<file path="src/rtl/instr_fetch_queue.sv">
`default_nettype none
// ============================================================================
// Module      : instr_fetch_queue
// Description : Instruction fetch stage in front of the instruction register.
//               It drives the instruction memory read address, hides the
//               memory's one-cycle read latency, and buffers each returned
//               word with its PC in a DEPTH-entry FIFO. The FIFO hands words
//               to the consumer through a valid/ready handshake. A redirect
//               flushes the queue and restarts fetch at a new PC.
// Ports       : clk          - clock, rising-edge active
//               rst_n        - asynchronous active-low reset
//               fetch_en     - allows new fetch requests to issue
//               imem_raddr   - memory read address (low 32 bits of fetch PC)
//               imem_rdata   - memory read data, one cycle after the address
//               redirect     - flush the queue and restart at redirect_pc
//               redirect_pc  - new fetch PC (bits [1:0] forced to zero)
//               instr_valid  - head entry is valid
//               instr_ready  - consumer accepts the head entry this cycle
//               instr        - head instruction word
//               instr_pc     - PC of the head instruction
//               count        - current FIFO occupancy
// Revision    : 1.0 - initial release
// ============================================================================
module instr_fetch_queue #(
    parameter int          DEPTH    = 4,
    parameter logic [63:0] RESET_PC = 64'h0
) (
    input  logic                     clk,
    input  logic                     rst_n,
    input  logic                     fetch_en,
    output logic [31:0]              imem_raddr,
    input  logic [31:0]              imem_rdata,
    input  logic                     redirect,
    input  logic [63:0]              redirect_pc,
    output logic                     instr_valid,
    input  logic                     instr_ready,
    output logic [31:0]              instr,
    output logic [63:0]              instr_pc,
    output logic [$clog2(DEPTH):0]   count
);

    localparam int PW  = $clog2(DEPTH);
    localparam int CW  = PW + 1;
    localparam int CW1 = CW + 1;

    typedef enum logic [0:0] {
        S_IDLE = 1'b0,
        S_RUN  = 1'b1
    } state_t;

    state_t          r_state;
    state_t          w_next_state;

    logic [63:0]     r_fpc;
    logic            r_inflight;
    logic [63:0]     r_inflight_pc;
    logic [31:0]     r_fifo_instr [DEPTH];
    logic [63:0]     r_fifo_pc    [DEPTH];
    logic [PW-1:0]   r_wptr;
    logic [PW-1:0]   r_rptr;
    logic [CW-1:0]   r_occ;

    logic            w_pop;
    logic            w_push;
    logic            w_issue;
    logic [CW1-1:0]  w_credit;

    assign imem_raddr  = r_fpc[31:0];
    assign instr_valid = (r_occ != '0);
    assign instr       = r_fifo_instr[r_rptr];
    assign instr_pc    = r_fifo_pc[r_rptr];
    assign count       = r_occ;

    assign w_pop  = instr_valid && instr_ready;
    // A redirect in the same cycle kills the returning word.
    assign w_push = r_inflight && !redirect;

    // Slots already spoken for: stored entries plus the outstanding read,
    // less the entry leaving this cycle. Lets issue resume on the pop cycle.
    assign w_credit = {1'b0, r_occ} + CW1'(r_inflight) - CW1'(w_pop);

    always_comb begin
        w_next_state = r_state;
        w_issue      = 1'b0;
        case (r_state)
            S_IDLE: begin
                if (fetch_en) w_next_state = S_RUN;
            end
            S_RUN: begin
                if (!fetch_en) w_next_state = S_IDLE;
                w_issue = fetch_en && !redirect && (w_credit < CW1'(DEPTH));
            end
            default: w_next_state = S_IDLE;
        endcase
    end

    always_ff @(posedge clk or negedge rst_n) begin
        if (!rst_n) r_state <= S_IDLE;
        else        r_state <= w_next_state;
    end

    always_ff @(posedge clk or negedge rst_n) begin
        if (!rst_n) begin
            r_fpc         <= RESET_PC;
            r_inflight    <= 1'b0;
            r_inflight_pc <= '0;
            r_wptr        <= '0;
            r_rptr        <= '0;
            r_occ         <= '0;
        end else if (redirect) begin
            r_fpc      <= {redirect_pc[63:2], 2'b00};
            r_inflight <= 1'b0;
            r_wptr     <= '0;
            r_rptr     <= '0;
            r_occ      <= '0;
        end else begin
            r_inflight <= w_issue;
            if (w_issue) begin
                r_inflight_pc <= r_fpc;
                r_fpc         <= r_fpc + 64'd4;
            end
            if (w_push) r_wptr <= r_wptr + PW'(1);
            if (w_pop)  r_rptr <= r_rptr + PW'(1);
            r_occ <= r_occ + CW'(w_push) - CW'(w_pop);
        end
    end

    // Storage is cleared on reset so the head reads as zero afterwards.
    always_ff @(posedge clk or negedge rst_n) begin
        if (!rst_n) begin
            for (int i = 0; i < DEPTH; i++) begin
                r_fifo_instr[i] <= '0;
                r_fifo_pc[i]    <= '0;
            end
        end else if (w_push) begin
            r_fifo_instr[r_wptr] <= imem_rdata;
            r_fifo_pc[r_wptr]    <= r_inflight_pc;
        end
    end

endmodule
`default_nettype wire

</file>
<file path="config.mk">
export PLATFORM = asap7
export DESIGN_NAME = instr_fetch_queue
export DESIGN_NICKNAME = d
export VERILOG_FILES = /design/src/rtl/instr_fetch_queue.sv
export SDC_FILE = /design/constraint.sdc
export NUM_CORES = 1
export LEC_CHECK = 0
export BUFFER_PORTS_ARGS = -buffer_cell BUFx2_ASAP7_75t_R
export CORE_ASPECT_RATIO = 0.7
export CORE_MARGIN = 3
export CORE_UTILIZATION = 45
export CORNER = WC
export CTS_CLUSTER_SIZE = 30
export DETAILED_ROUTE_END_ITERATION = 16
export SYNTH_ARGS = -nofsm -noshare
export SYNTH_HDL_FRONTEND = slang
export SYNTH_SLANG_ARGS = --single-unit
</file>
<file path="constraint.sdc">
# times in ps, capacitances in fF
create_clock -name clk -period 740 [get_ports clk]
set_clock_uncertainty 5 [all_clocks]
set_input_delay 148 -clock clk [delete_from_list [all_inputs] [get_ports clk]]
set_output_delay 148 -clock clk [all_outputs]
set_load 3 [all_outputs]
</file>
Yosys cells after proc, flatten, opt, wreduce, memory -nomap -nowiden
Index checks and enable logic that the tools add are counted.
- add/subtract/negate cells: 7
- order comparisons: 4
- mux-type cells: 22
- bitwise gates (word level): 3
- reduce and logical (&&, ||, !) cells: 11
- operator list (operator ; count):
    two-way mux 64 bit ; 5
    bitwise mux 256 bit ; 1
    binary-select mux 64 bit (select 2 bit) ; 1
    bitwise mux 128 bit ; 1
    demux 64 bit (select 2 bit) ; 1
    two-way mux 32 bit ; 3
    adder 64 x 3 -> 64 bit, second input constant ; 1
    binary-select mux 32 bit (select 2 bit) ; 1
    demux 32 bit (select 2 bit) ; 1
    two-way mux 2 bit ; 4
    greater-or-equal comparator 3 bit, second input constant ; 2
    inverter 2 -> 3 bit ; 2
    nonzero test 2 bit ; 3
    logical AND 1 bit ; 5
    adder 2 x 1 -> 2 bit, second input constant ; 2
    adder 3 x 1 -> 4 bit ; 1
    less-than comparator 4 x 3 -> 1 bit, second input constant ; 1
    subtractor 4 x 1 -> 4 bit ; 1
    adder 3 x 1 -> 3 bit ; 1
    less-than comparator 3 x 1 -> 1 bit, second input constant ; 1
    two-way mux 1 bit ; 3
    two-way mux 3 bit ; 1
    nonzero test 3 bit ; 1
    subtractor 3 x 1 -> 3 bit ; 1
    other kinds (3) ; 3
- register bits after elaboration: 521
- input port bits: 101
- output and inout bits: 132
- logic and storage cells: 62

Logic depth before layout (Yosys ltp)
- depth in word-level cells: 8
- gate-level depth with buffers: 9
- mapped depth without buffers: 8

Least setup slack after synthesis
No wires, ideal clock.
- path kind: input-to-reg
- start point: in redirect
- end point: reg r_occ[2], in the netlist count[2]
- library setup time: 33.9 ps
- data arrival time: 554.3 ps
- required time: 701.1 ps
- setup slack: 146.8 ps
- stages on the path: 9
- buffers on the path: 4
- path through: BUFx2 BUFx2 BUFx2 BUFx2 OA21x2 FAx1 XNOR2x2 XNOR2x2 AND2x2
- longest elaborated chain between the ends: 5
- RTL lines (what ; line ; RTL):
    from (decl) ; 33 ; input logic redirect,
    logical NOT 1 bit ; 76 ; assign w_push = r_inflight && !redirect;
    logical AND 1 bit ; 76 ;
    adder 3 x 1 -> 3 bit ; 124 ; r_occ <= r_occ + CW'(w_push) - CW'(w_pop);
    subtractor 3 x 1 -> 3 bit ; 124 ;
    two-way mux 3 bit * ; 110 ; end else if (redirect) begin
    to (signal assigned) ; 124 ;
    to (decl) ; 61 ; logic [CW-1:0] r_occ;
Every way passes the cells marked *; elsewhere a longest branch is shown, timed or not.
A chain may end at the register's enable or synchronous reset.

Final worst setup path
- start point: reg r_rptr[0]
- end point: out instr_pc[21]
- longest elaborated chain between the ends: 4
- RTL lines (what ; line ; RTL):
    from (decl) ; 60 ; logic [PW-1:0] r_rptr;
    from (signal assigned) ; 123 ; if (w_pop) r_rptr <= r_rptr + PW'(1);
    inverter 2 -> 3 bit (not written as such) ; 71 ; assign instr_pc = r_fifo_pc[r_rptr];
    binary-select mux 64 bit (select 2 bit) ; 71 ;
    two-way mux 64 bit (not written as such) (2 in a row) ; 71 ;
    to (decl) ; 38 ; output logic [63:0] instr_pc,
Every way passes these cells. The select of a mux whose other input is x is not followed.

==> qor.txt <==
======================================================================================
Area after DPL                                                                 428 um2
Count of final hold-check violations                                                 0
Wire length of the first global-routing pass                                 15,100 um
Synthesized-area fraction occupied by ao, oa, aoi and oai cells                  23.8%
Footprint of the multi-input gates                                             174 um2
Result of the run                                                         finished with violations
Setup Viol. Count Final                                                              0
Register bit total from synthesis                                                  509
Later-pin clock latency in the skew report                                      148 ps
Share of synthesized flip-flops with an asynchronous set or reset                 100%
Buffers and inverters on the worst path                                              3
Finished layout cell area                                                      440 um2
Maxcap violations                                                                    0
Share of the synthesized area in the top cell type                               49.1%
Diodes inserted                                                                      0
Remaining global-route overflow                                                      0
Sink count of the clock tree                                                       509
Share of the yosys chip area belonging to registers                              49.1%
Family of cells with the greatest summed delay on the critical path       buffers and inverters
Worst endpoint data arrival time                                                567 ps
TritonCTS clock tree                                                             built
Antenna violation net count after detailed routing                                   0
Fill cells                                                                       4,378
Avg Synthesized Cell Area                                                    0.147 um2
Die height                                                                     30.7 um
Wire length after detailed routing                                           10,300 um
Syn Std Cell Area                                                              393 um2
Synth area leaders                                                        DFFASRHQNx1, AO21x1, AND2x2
Post-route minimum period                                                       720 ps
Max VDD drop                                                                 0.00240 V
Final standard cell count with taps included and fillers excluded                3,521
Library cell contributing the largest single delay on the critical path    DFFASRHQNx1
Die area                                                                      1270 um2
Number of cells after detailed placement                                         3,470
Largest fanout on the critical path                                                 70
Share of post-route cells with drive strength above 1                            29.2%
Power density cells                                                        4880 nW/um2
Root Buffer                                                                      BUFx8
Detailed placement HPWL                                                        6930 um
Static power due to leakage                                                    4470 nW
Critical path capture point type                                           output port
Maximum number of pins on one net before global-route repair                        97
Cell count after synthesis                                                       2,679
Simple-gate share of the synthesized area                                        19.7%
Detailed-route via count                                                        27,600
Least setup slack across all paths after layout                                20.1 ps
Number of DRC markers in iteration 0                                               659
Count of nets after finishing                                                    3,378
Total number of H-tree levels                                                        1
List of cells traversed by the critical path                              BUFx3 -> BUFx10 -> OA211x2 -> AO21x1 -> BUFx2
Minimum setup slack after placement                                             110 ps
First-pass DRT Iterations                                                            4
Clk slew on worst S/H paths                                                      25 ps
Total negative slack for setup checks                                             0 ps
Fraction of synthesized cell area in xor and xnor cells                         0.694%
# IOs                                                                              233
Worst-case clock buffer depth                                                        3
Total area of sequential cells                                                 193 um2
Effective utilization at floorplan                                               45.9%
Maximum achievable frequency                                                  1390 MHz
Final count of pins violating max slew                                              20
Critical Path RT                                                                587 ps
Worst min path class                                                      primary input to async pin
Total CTS buffers                                                                   28
Total GRT Usage                                                                  9.41%
Area Growth Syn to Fin                                                           11.9%
Number of standard-cell rows in the floorplan                                       90
Number of warnings printed during yosys synthesis                                    1
Adder-Cell Fraction of Synth Area                                              0.0519%
Fin crit share                                                                   97.3%
Area of the core                                                               857 um2
Slew @ Worst Pin                                                                327 ps
Post-DR vias/cell                                                                 7.85
Library cell with the largest summed area after synthesis                  DFFASRHQNx1
Critical Setup Path Class                                                 flip-flop to output port
Width of the chip                                                              41.3 um
Number of remaining DRC errors                                                       0
Final Wtd Congestion                                                             0.581
Worst slew margin relative to its limit                                         -2.08%
Count of distinct cell types in the synthesized netlist                             41
Main combinational cell family by area after synthesis                    compound AO/OA/AOI/OAI gates
Port Buffer Count                                                                  226
Number of global-route vias before repair                                       24,600
Dominant register cell in the synthesized netlist                          DFFASRHQNx1
Longest individual stage delay on the worst path                                108 ps
Leading cell types in the layout, fill and taps excluded                  DFFASRHQNx1, TIEHIx1, AO21x1
Final-layout worst hold slack                                                  18.3 ps
Type of origin of the critical path                                          flip-flop
Mean routed wirelength per cell                                                2.91 um
Violations in the final reports                                             slew limit
======================================================================================
## kinds of logic (layout without fill, tap and decap cells)
kind of cell             count (synthesis)  count (layout)
other                                    2             513
buffers and inverters                  437             542
AO/OA/AOI/OAI                          852             852
XOR/XNOR                                17              17
flip-flops                             509             509
AND/OR/NAND/NOR                        861             861
adder cells (fa/ha/maj)                  1               1
## registers in the layout (all words and copies together), names as in the netlist
| name | cells |
|---|---|
| r_rptr | 2 |
| r_state | 1 |
| r_fifo_instr | 128 |
| r_fpc | 62 |
| count | 3 |
| r_inflight | 1 |
| r_fifo_pc | 248 |
| r_wptr | 2 |
| r_inflight_pc | 62 |
## stage by stage
step	utilization (%)	power, mW
after floorplan	-	1.45
after global placement	49.9	1.69
after detailed placement	49.9	1.70
after CTS	51.3	2.17
after global routing	51.3	2.23
final	51.3	2.15
## synth_stat cells, drive strengths merged (5+ instances only)
library cell and n:
OR2 80, OA211 102, AO22 15, OAI21 77
DFFASRHQN 509, OR3 49, XNOR2 15, BUF 234
NAND2 211, AOI21 209, NOR2 116, AND3 42
AO21 285, AO31 13, OR5 24, AOI22 8
OA221 6, NOR3 8, OR4 43, AND4 5
OA21 111, INV 203, AND2 279
## timing repair
| item | in CTS | in global routing |
|---|---|---|
| cloned | 0 | 0 |
| pin swaps | 0 | 1 |
| setup buffers | 0 | 1 |
| hold endpoints to repair | 1 | 0 |
| hold buffers | 1 | 0 |
| setup endpoints to repair | 67 | 71 |
| gates resized for setup | 8 | 3 |
## area by class of cell
type                            count  share of cell area, %
Sequential cell                   509                   43.9
Multi-Input combinational cell   1731                   39.5
Timing Repair Buffer              290                   5.29
Tie cell                          513                   5.10
Clock buffer                       41                   2.48
Inverter                          203                   2.05
Tap cell                          226                   1.50
Clock inverter                      8                  0.162
## final timing paths
check	to	start	slack [ps]	depth (start not counted)
worst max-delay path	instr_pc[21]	r_rptr[0]	20	5
worst min-delay path	r_fifo_instr[14]	rst_n	18	1
worst max register to register	r_fpc[50]	r_fpc[3]	118	5
worst min register to register	r_fifo_pc[178]	r_fifo_pc[178]	75	1
max in group asynchronous	r_fifo_pc[215]	rst_n	477	2
min in group clk	r_fpc[24]	redirect_pc[24]	22	3
## where the power goes
group / switching (mW) / internal (mW)
sequential: 0.120 / 0.712
clock: 0.224 / 0.247
combinational: 0.460 / 0.380
## per-layer routing
metal	vias up	GRT usage, %	wire, um
M4	261	2.70	1090
M3	1840	19.1	4940
M2	15900	21.6	3720
M1	9617	-	-
M6	0	0	0
M5	2	2.47	495
M7	-	0	0
No activity file was read; power rests on OpenSTA's default activity.
